==> config.mk <==
export PLATFORM = ihp-sg13g2
export DESIGN_NAME = shiftrows_pipe
export DESIGN_NICKNAME = d
export VERILOG_FILES = /design/src/rtl/aes_pkg.sv /design/src/rtl/shiftrows_perm.sv /design/src/rtl/shiftrows_pipe.sv
export SDC_FILE = /design/constraint.sdc
export NUM_CORES = 1
export LEC_CHECK = 0
export ABC_AREA = 1
export ABC_CLOCK_PERIOD_IN_PS = 1000
export BUFFER_PORTS_ARGS = -buffer_cell sg13g2_buf_4
export CAP_MARGIN = 40
export CELL_PAD_IN_SITES_DETAIL_PLACEMENT = 2
export CELL_PAD_IN_SITES_GLOBAL_PLACEMENT = 2
export CORE_MARGIN = 22
export CORE_UTILIZATION = 35
export DETAILED_ROUTE_END_ITERATION = 8
export GPL_TIMING_DRIVEN = 0
export MAX_ROUTING_LAYER = Metal4
export PLACE_DENSITY_LB_ADDON = 0.1
export SETUP_SLACK_MARGIN = 0.4
export SYNTH_ARGS = -nofsm -noshare
export SYNTH_HDL_FRONTEND = slang
export SYNTH_SLANG_ARGS = --single-unit
==> constraint.sdc <==
create_clock -name clk -period 1 [get_ports clk]
set_input_delay 0.2 -clock clk [delete_from_list [all_inputs] [get_ports clk]]
set_output_delay 0.2 -clock clk [all_outputs]
set_load 0.01 [all_outputs]
==> src/rtl/aes_pkg.sv <==
// Shared Rijndael constants and helpers for the ShiftRows datapath.
package aes_pkg;

    localparam int BYTE_W = 8;
    localparam int ROWS   = 4;

    // Block widths supported by the Rijndael ShiftRows offset table.
    function automatic bit nb_legal(input int nb);
        return (nb == 4) || (nb == 6) || (nb == 8);
    endfunction

    // Supported register depths of the stage pipeline.
    function automatic bit pipe_legal(input int pipe);
        return (pipe >= 1) && (pipe <= 3);
    endfunction

    // Left-rotate amount, in bytes, applied to a row in forward mode.
    function automatic int row_offset(input int nb, input int row);
        int off;
        case (row)
            0:       off = 0;
            1:       off = 1;
            2:       off = (nb == 8) ? 3 : 2;
            default: off = (nb == 8) ? 4 : 3;
        endcase
        return off;
    endfunction

    // Input column that feeds output column col of a row.
    function automatic int src_col(input int nb, input int row, input int col, input bit inv);
        int off;
        off = row_offset(nb, row);
        if (inv) begin
            return (col - off + nb) % nb;
        end
        return (col + off) % nb;
    endfunction

endpackage

==> src/rtl/shiftrows_perm.sv <==
// Combinational ShiftRows / InvShiftRows byte permutation.
// Every output byte is a 2:1 mux between its forward and inverse source byte;
// all source positions are elaboration-time constants.
module shiftrows_perm
    import aes_pkg::*;
#(
    parameter int NB = 4
) (
    input  logic [ROWS*BYTE_W*NB-1:0] data,
    input  logic                      inv,
    output logic [ROWS*BYTE_W*NB-1:0] result
);

    localparam int ROW_W = BYTE_W * NB;

    for (genvar r = 0; r < ROWS; r++) begin : g_row
        for (genvar c = 0; c < NB; c++) begin : g_col
            // Column c sits at the high end of the row, so column 0 is the MSB byte.
            localparam int DST_LSB = r * ROW_W + BYTE_W * (NB - 1 - c);
            localparam int FWD_LSB = r * ROW_W + BYTE_W * (NB - 1 - src_col(NB, r, c, 1'b0));
            localparam int INV_LSB = r * ROW_W + BYTE_W * (NB - 1 - src_col(NB, r, c, 1'b1));

            assign result[DST_LSB +: BYTE_W] = inv ? data[INV_LSB +: BYTE_W]
                                                   : data[FWD_LSB +: BYTE_W];
        end
    end

endmodule

==> src/rtl/shiftrows_pipe.sv <==
// ShiftRows / InvShiftRows with a PIPE-deep valid/ready register pipeline.
//
// Handshake: a beat moves across an interface on a rising edge where valid and
// ready are both high; a producer keeps valid and its payload steady until that
// edge. Each stage loads when the stage after it is empty or is itself loading
// this cycle, so a full pipe with out_ready high moves every beat forward in one
// edge and in_ready may depend combinationally on out_ready.
module shiftrows_pipe
    import aes_pkg::*;
#(
    parameter int NB    = 4,
    parameter int PIPE  = 2,
    parameter int TAG_W = 8
) (
    input  logic                      clk,
    input  logic                      rst,
    input  logic                      in_valid,
    output logic                      in_ready,
    input  logic                      in_inv,
    input  logic [ROWS*BYTE_W*NB-1:0] in_data,
    input  logic [TAG_W-1:0]          in_tag,
    output logic                      out_valid,
    input  logic                      out_ready,
    output logic [ROWS*BYTE_W*NB-1:0] out_data,
    output logic [TAG_W-1:0]          out_tag,
    output logic                      busy
);

    localparam int DW = ROWS * BYTE_W * NB;

    if (!nb_legal(NB)) begin : g_bad_nb
        $fatal(1, "shiftrows_pipe: NB must be 4, 6 or 8");
    end
    if (!pipe_legal(PIPE)) begin : g_bad_pipe
        $fatal(1, "shiftrows_pipe: PIPE must be 1, 2 or 3");
    end

    logic [DW-1:0]    perm_data;
    logic [PIPE-1:0]  stage_valid;
    logic [PIPE-1:0]  stage_load;
    logic [DW-1:0]    stage_data [PIPE];
    logic [TAG_W-1:0] stage_tag  [PIPE];

    // Index k of a chain is whatever feeds stage k: the permuted input for
    // stage 0, otherwise the stage just before it.
    logic [PIPE:0]    valid_chain;
    logic [DW-1:0]    data_chain [PIPE+1];
    logic [TAG_W-1:0] tag_chain  [PIPE+1];
    logic             room;

    // The permutation sits in front of stage 1; later stages only re-register.
    shiftrows_perm #(
        .NB(NB)
    ) u_perm (
        .data  (in_data),
        .inv   (in_inv),
        .result(perm_data)
    );

    assign valid_chain = {stage_valid, in_valid};

    // Build the per-stage source buses from the permuted input and stage outputs.
    always_comb begin
        data_chain[0] = perm_data;
        tag_chain[0]  = in_tag;
        for (int k = 0; k < PIPE; k++) begin
            data_chain[k+1] = stage_data[k];
            tag_chain[k+1]  = stage_tag[k];
        end
    end

    // Load enables, walked from the output back: a stage may load when any
    // stage after it has a free slot or the output is being drained.
    always_comb begin
        stage_load             = '0;
        room                   = out_ready || !stage_valid[PIPE-1];
        stage_load[PIPE-1]     = room;
        for (int k = PIPE - 2; k >= 0; k--) begin
            room          = room || !stage_valid[k+1];
            stage_load[k] = room;
        end
    end

    // Stage occupancy; reset empties every stage at once.
    always_ff @(posedge clk or posedge rst) begin
        if (rst) begin
            stage_valid <= '0;
        end else begin
            for (int k = 0; k < PIPE; k++) begin
                if (stage_load[k]) begin
                    stage_valid[k] <= valid_chain[k];
                end
            end
        end
    end

    // Payload registers; only written when a real beat arrives, so a stalled
    // output stage keeps its data and tag untouched.
    always_ff @(posedge clk) begin
        for (int k = 0; k < PIPE; k++) begin
            if (stage_load[k] && valid_chain[k]) begin
                stage_data[k] <= data_chain[k];
                stage_tag[k]  <= tag_chain[k];
            end
        end
    end

    assign in_ready  = stage_load[0];
    assign out_valid = stage_valid[PIPE-1];
    assign out_data  = stage_data[PIPE-1];
    assign out_tag   = stage_tag[PIPE-1];
    assign busy      = |stage_valid;

endmodule

; Word level (Yosys, flattened, before mapping)
; Memories as Yosys holds them, arrays and structs flattened.
; Cells that the tools add are included.
[op_classes]
add_sub_neg = 0
multipliers = 0
n_div = 0
order_cmp = 0
eq_ne = 0
shifts = 0
muxes = 12
bitwise_logic = 0
reduce_logical = 6
[ops]
columns = op, count
row1 = 8-bit two-way mux, 8
row2 = 1-bit two-way mux, 4
row3 = 1-bit logical AND, 2
row4 = 1-bit logical OR, 2
row5 = 2-bit OR reduction, 1
row6 = 1-bit logical NOT, 1
[word_totals]
regBits = 2
latch_bits = 0
ram_bits = 272
romBits = 0
elab_cells = 22
memories = 2
[memory_table]
columns = name, words, width, read_ports, rd_ports_with_merged_regs, wr, line_no
row1 = stage_data, 2, 128, 2, 0, 2, shiftrows_pipe.sv:41  ; logic [DW-1:0] stage_data [PIPE];
row2 = stage_tag, 2, 8, 2, 0, 2, shiftrows_pipe.sv:42  ; logic [TAG_W-1:0] stage_tag [PIPE];

; Longest topological paths before layout
; Gate-level depths: netlist of the first run.
[logic_depth]
ltp_word = 6
mapped_depth = 9
mapped_depth_nobuf = 5

; Cells and area by module
; Synthesis of the first run repeated with hierarchy kept, for this count alone.
[hier_totals]
cells_unflattened = 1470
hier_area_um2 = 23565.4
[modules_own_cells]
columns = module, instances, cells_per_inst, area_each_um2
row1 = shiftrows_pipe, 1, 1200, 21368.2
row2 = shiftrows_perm, 1, 270, 2197.2

; Least setup slack after synthesis of the first run
; Ideal clock, no wire load.
[synth_path]
kind = reg2reg
startpoint = reg stage_valid[1]
endpoint = mem stage_data[0][234] in the netlist's numbering
arrival_time_ns = 0.706
t_required_ns = 0.882
path_slack_ns = 0.176
path_stages_with_launch = 9
path_buffers = 4
period_less_slack_ns = 0.824
cell_sequence = dfrbpq_1 nand2_2 buf_8 nand2_2 buf_8 buf_16 buf_16 nand2_2 nand2_1
[synth_rtl]
columns = element, line_no
row1 = start: declaration, shiftrows_pipe.sv:39  ; logic [PIPE-1:0] stage_valid;
row2 = start signal: indexed assignment, shiftrows_pipe.sv:91  ; stage_valid[k] <= valid_chain[k];
row3 = end: declaration, shiftrows_pipe.sv:41

==> results of run 1 <==
repair_timing:
action	in CTS	in global routing
endpoints found under the setup margin	413	413
resized for setup	681	308
pin swaps	92	45
setup buffers	149	111
area by class of cell:
type | instances | area, um2 | area share [%]
Buffer | 107 | 3030 | 7.23
Clock buffer | 50 | 2070 | 4.94
Inverter | 5 | 58.1 | 0.138
Multi-Input combinational cell | 1015 | 9250 | 22.0
Sequential cell | 274 | 13700 | 32.6
Tie cell | 272 | 1970 | 4.70
Timing Repair Buffer | 636 | 11900 | 28.4
cells by family after synthesis:
family / after synthesis / share of synthesized area [%]
AO/OA/AOI/OAI: 2 / 0.0793
buffers and inverters: 112 / 6.79
other: 1 / 0.0317
flip-flops: 274 / 58.6
AND/OR/NAND/NOR: 1013 / 34.5
registers in the layout, summed over array words and instances, names as in the netlist:
| register | flops |
|---|---|
| stage_data | 256 |
| stage_tag | 16 |
| stage_valid | 2 |
Yosys cell counts:
master / count
nand2_1: 761
dfrbpq_1: 274
nand3_1: 208
buf_2: 48
nand2_2: 43
buf_8: 20
buf_4: 19
buf_1: 15
buf_16: 5
inv_1: 3
a21oi_1: 1
inv_2: 1
inv_4: 1
nand2b_1: 1
o21ai_1: 1
tiehi: 1
worst paths after layout:
check | startpoint | to | slack, ps | cells after the start
max | stage_valid[1]$_DFFE_PP0P_ | stage_data[0][9]$_DFFE_PP_ | -220 | 10
min | in_data[17] | stage_data[0][17]$_DFFE_PP_ | 70 | 3
max reg2reg | stage_valid[1]$_DFFE_PP0P_ | stage_data[0][9]$_DFFE_PP_ | -220 | 10
min reg2reg | stage_data[0][109]$_DFFE_PP_ | stage_data[0][109]$_DFFE_PP_ | 290 | 2
max in group asynchronous | rst | stage_valid[1]$_DFFE_PP0P_ | 840 | 2
min in group asynchronous | rst | stage_valid[0]$_DFFE_PP0P_ | 140 | 2
cells in the final DEF, fill, tap and decap left out, drive strengths merged:
cell type	count
tiehi	272
o21ai	1
nand2	804
nand3	208
nand2b	1
inv	5
buf	793
a21oi	1
dfrbpq	274
layer usage:
| metal | global-route usage (%) | routed length [um] |
|---|---|---|
| Metal5 | - | 0 |
| Metal2 | 32.5 | 59700 |
| Metal3 | 16.6 | 39900 |
| Metal4 | 0.604 | 3830 |
per-stage QoR:
stage               setup TNS (ps)  hold WS (ps)  cells  power [mW]
CTS                         -11950          19.4   2248        39.9
floorplan                        0           263   1673        21.7
global placement              -325           274   1951        25.1
global route                -48070          29.2   2359        44.4
detailed placement         -182810           277   2049        25.5
finish                      -29990          67.7   2359        43.2
worst min-delay path, cell delays in order:
cell and delay, ps:
buf_4 60, nand3_1 40, nand2_1 40
where the power goes:
part | total, mW | switching (mW) | internal [mW]
combinational | 12.9 | 5.20 | 7.69
clock | 10.5 | 3.88 | 6.60
sequential | 19.9 | 1.53 | 18.3
total | 43.2 | 10.6 | 32.6
==> results.py, run 1 <==
metrics = {
    "route": {
        "drt-initial-drc-count": 846,
        "drt-total-wl_mm": 103,
        "postRouteAntennaNets": 0,
        "via_per_inst": 5.83,
        "wl_per_cell_um": 43.9,
        "first_pass_iters": 4,
        "remaining_drc_errors": 0,
        "via_count": 13743,
    },
    "critical_path": {
        "path_delay_family": "buffers and inverters",
        "cp-start-kind": "flop",
        "cpMostUsedCell": "buf_16",
        "worstPathRequired_ps": 1180,
        "critPathArrivalTime_ps": 1390,
        "crit_type": "flop to flop",
        "crit_buf_inv": 7,
        "cp_cell_sequence": "nand2_2, buf_8, buf_8, buf_16, buf_16, buf_16, buf_16, buf_16, nand3_1, nand2_1",
        "cp_slowest_cell": "dfrbpq_2",
        "crit_fanout": 8,
        "cpPeakStageDelay_ps": 210,
        "end_kind": "flop",
    },
    "finish": {
        "n_fill_cell": 3394,
        "drive_above_1_share_pct": 48.1,
        "final_area_mm2": 0.0420,
        "syn_to_final_growth_pct": 83.3,
        "postLayoutCoreUtil_pct": 64.9,
        "antenna_cells": 0,
        "layout.nets": 2496,
    },
    "synth": {
        "yosysSeqAreaShare_pct": 58.6,
        "synth_area_mm2": 0.0229,
        "yosysWarnings": 1,
        "yosysUniqueCellTypes": 16,
        "yosys.area.top_type_share_pct": 58.6,
        "synth_top_area_cell": "dfrbpq_1",
        "avgSynthCellArea_um2": 16.3,
        "yosys-top-cells-area": "dfrbpq_1, nand2_1, nand3_1, buf_8, nand2_2",
        "ys_ff_latch": 274,
        "synthCells": 1402,
    },
    "sta": {
        "hold_violations": 0,
        "finalSetupViolCount": 274,
        "fin_crit_ps": 1220,
        "slew_headroom_pct": 89.1,
        "finalCritPeriodShare_pct": 122,
        "rsz0062_at_grt": "true",
        "fin_skew_ps": 9.79,
        "worstMarginPinSlew_ps": 272,
        "setup_slack_ps": -218,
        "drv_fanout": 0,
        "max_freq_mhz": 821,
        "maxSlewViolCount": 0,
    },
    "pwr": {
        "leakagePower_nw": 1910,
        "p_per_area_mw_per_mm2": 1030,
        "ir_drop_v": 0.0515,
    },
    "place": {
        "place_area_mm2": 0.0304,
        "dp_hpwl_mm": 52.7,
        "globalplace.congestion": 0.667,
        "preCtsSetupSlack_ps": -1200,
        "port-buffer-count": 278,
    },
    "global_route": {
        "grt_overflow_total": 0,
        "grt_max_degree": 9,
        "grt_usage_pct": 16.6,
        "grt_antenna_before_repair": 0,
        "grt_pass1_vias": 13878,
        "grt_first_pass_wirelength_mm": 120,
    },
    "floorplanning": {
        "io_pins": 280,
        "start_util_pct": 35.4,
        "die_y_um": 300,
        "die_w_um": 300,
        "die-area_mm2": 0.0898,
        "core-area_mm2": 0.0647,
        "tapCellCount": 0,
        "fp-row-count": 67,
    },
    "status": {
        "status": "complete, but fails checks",
        "violations": "setup timing",
    },
    "run": {
        "cap_violations": 0,
    },
    "min_path": {
        "hold_path_class": "primary input to flop",
    },
    "cts": {
        "numCtsBuffers": 44,
        "cts_tree": "built",
        "root_buffer": "buf_8",
        "clk_latency_ps": 320,
        "cts_buffer_depth": 3,
        "cts_num_sinks": 274,
        "clkTransAtPathRegs_ps": 30,
        "htreeDepth": 3,
        "holdBufCountCts": 0,
    },
}
(Power assumes the default switching activity.)
==> run 2, diff against run 1 <==
Settings changed: CORE_UTILIZATION 35 to 31.
==> results.py, run 2 (same netlist as run 1, synthesis figures left out) <==
metrics = {
    "status": {
        "status": "complete, but fails checks",
        "violations": "setup timing",
    },
    "sta": {
        "hold_violations": 0,
        "finalCritPeriodShare_pct": 115,
        "fin_skew_ps": 6.85,
        "setup_slack_ps": -152,
        "rsz0062_at_grt": "true",
        "slew_headroom_pct": 91.3,
        "worstMarginPinSlew_ps": 219,
        "finalSetupViolCount": 272,
        "max_freq_mhz": 868,
        "fin_crit_ps": 1150,
        "maxSlewViolCount": 0,
        "drv_fanout": 0,
    },
    "critical_path": {
        "crit_type": "flop to flop",
        "critPathArrivalTime_ps": 1350,
        "timing.rr.start": "stage_valid[0]$_DFFE_PP0P_",
        "worstPathRequired_ps": 1200,
        "cpPeakStageDelay_ps": 190,
        "reg2reg_slack_ps": -150,
        "cp-start-kind": "flop",
        "worstRegToRegCells": 9,
        "crit_fanout": 8,
        "r2r_end": "stage_data[0][224]$_DFFE_PP_",
        "cp_cell_sequence": "buf_8, buf_16, buf_16, buf_1, buf_2, buf_2, buf_4, nand3_1, nand2_1",
        "end_kind": "flop",
        "cp_slowest_cell": "dfrbpq_2",
    },
    "finish": {
        "antenna_cells": 0,
        "syn_to_final_growth_pct": 82.3,
        "n_fill_cell": 4118,
        "largest_reg_flops": 256,
        "layout.nets": 2444,
        "regMostFlops": "stage_data",
        "final_cell_mix": "nand2_1, nand2_2, tiehi",
        "final_common_cell": "nand2_1",
        "reg.largest.list": "stage_data x256, stage_tag x16, stage_valid x2",
        "drive_above_1_share_pct": 46.9,
        "postLayoutCoreUtil_pct": 57.3,
    },
    "pwr": {
        "ir_drop_v": 0.0392,
        "leakagePower_nw": 2400,
        "p_per_area_mw_per_mm2": 993,
    },
    "route": {
        "remaining_drc_errors": 0,
        "postRouteAntennaNets": 0,
        "wl_per_cell_um": 33.5,
        "via_count": 11735,
        "drt-initial-drc-count": 428,
        "wl_metal2_mm": 46.3,
        "via_per_inst": 5.09,
        "metal3_length_mm": 30.6,
        "drt-total-wl_mm": 77.3,
        "first_pass_iters": 4,
        "top_layer": "Metal4",
        "wl_metal4_um": 408,
    },
    "global_route": {
        "grt_max_degree": 9,
        "grt_overflow_total": 0,
        "grt_pass1_vias": 12689,
        "grt_antenna_before_repair": 0,
        "grt_first_pass_wirelength_mm": 103,
        "grt_usage_pct": 12.8,
    },
    "floorplanning": {
        "die-area_mm2": 0.0997,
        "fp-row-count": 71,
        "io_pins": 280,
        "start_util_pct": 31.4,
        "die_w_um": 316,
        "die_y_um": 316,
        "core-area_mm2": 0.0728,
        "tapCellCount": 0,
    },
    "cts": {
        "htreeDepth": 3,
        "cts_num_sinks": 274,
        "clkTransAtPathRegs_ps": 30,
        "cts_buffer_depth": 3,
        "cts_tree": "built",
        "clk_latency_ps": 320,
        "root_buffer": "buf_8",
        "numCtsBuffers": 44,
    },
    "place": {
        "dp_hpwl_mm": 52.9,
        "globalplace.congestion": 0.663,
        "port-buffer-count": 278,
        "preCtsSetupSlack_ps": -1200,
    },
    "min_path": {
        "holdPathEnd": "stage_data[0][9]$_DFFE_PP_",
        "hold_path_depth": 3,
        "hold_path_class": "primary input to flop",
        "hp-start": "in_data[9]",
    },
    "run": {
        "cap_violations": 0,
    },
}
==> run 2: cell types whose count changed in the layout (fill, tap and decap cells not counted), sizes merged <==
cell,change
buf,-60
dlygate4sd3,+8
==> run 2: cell type report <==
class | instances | area, um2 | share of cell area, %
multi-input cells | 1015 | 9090 | 21.8
flip-flops and latches | 274 | 13700 | 32.7
repair buffers | 584 | 11700 | 28.1
clock buffers | 50 | 2070 | 4.97
inverters | 5 | 58.1 | 0.139
tie cells | 272 | 1970 | 4.73
plain buffers | 107 | 3160 | 7.57
==> run 2: repair_timing <==
action,4_1_cts,5_1_grt
hold buffers,0,8
resized for setup,446,508
setup endpoints to repair,413,413
hold endpoints to repair,0,8
gates cloned,0,0
pin swaps,100,107
setup buffers,57,144
==> run 2: metal layers <==
layer	vias to the layer above	GRT usage, %
Metal1	6184	-
Metal2	5492	23.7
Metal3	59	14.2
Metal4	0	0
Metal5	-	-
==> run 2: worst max path at each step <==
stage                                   end  depth (start not counted)                  startpoint
2_1_floorplan  stage_data[0][201]$_DFFE_PP_                          9                   out_ready
3_3_place_gp   stage_data[0][174]$_DFFE_PP_                          8                   out_ready
3_5_place_dp   stage_data[0][107]$_DFFE_PP_                         10                    in_valid
4_1_cts                                busy                          6  stage_valid[0]$_DFFE_PP0P_
5_1_grt        stage_data[0][142]$_DFFE_PP_                         10  stage_valid[1]$_DFFE_PP0P_
6_report       stage_data[0][224]$_DFFE_PP_                          9  stage_valid[0]$_DFFE_PP0P_
==> run 2: stage by stage <==
stage | instances | power (mW) | area, um2 | hold slack, ps | TNS, ps
after floorplan | 1673 | 21.7 | 25600 | 263 | 0
after global placement | 1951 | 25.1 | 29700 | 274 | -519
after detailed placement | 2048 | 25.5 | 30400 | 277 | -206340
after CTS | 2155 | 37.7 | 37100 | 4.84 | -4020
after global routing | 2307 | 42.9 | 41700 | -3.77 | -37780
final | 2307 | 41.4 | 41700 | 48.6 | -20640
==> run 2: critical path: cells and delay by family, from the launching register on <==
family	cells	cell delay, ps
simple gates	2	180
buf+inv	7	660
flops	1	190
==> run 2: report_power, final <==
| group | internal, mW | switching (mW) | total, mW |
|---|---|---|---|
| combinational | 7.40 | 4.15 | 11.6 |
| clock | 6.59 | 3.63 | 10.2 |
| sequential | 18.3 | 1.31 | 19.6 |
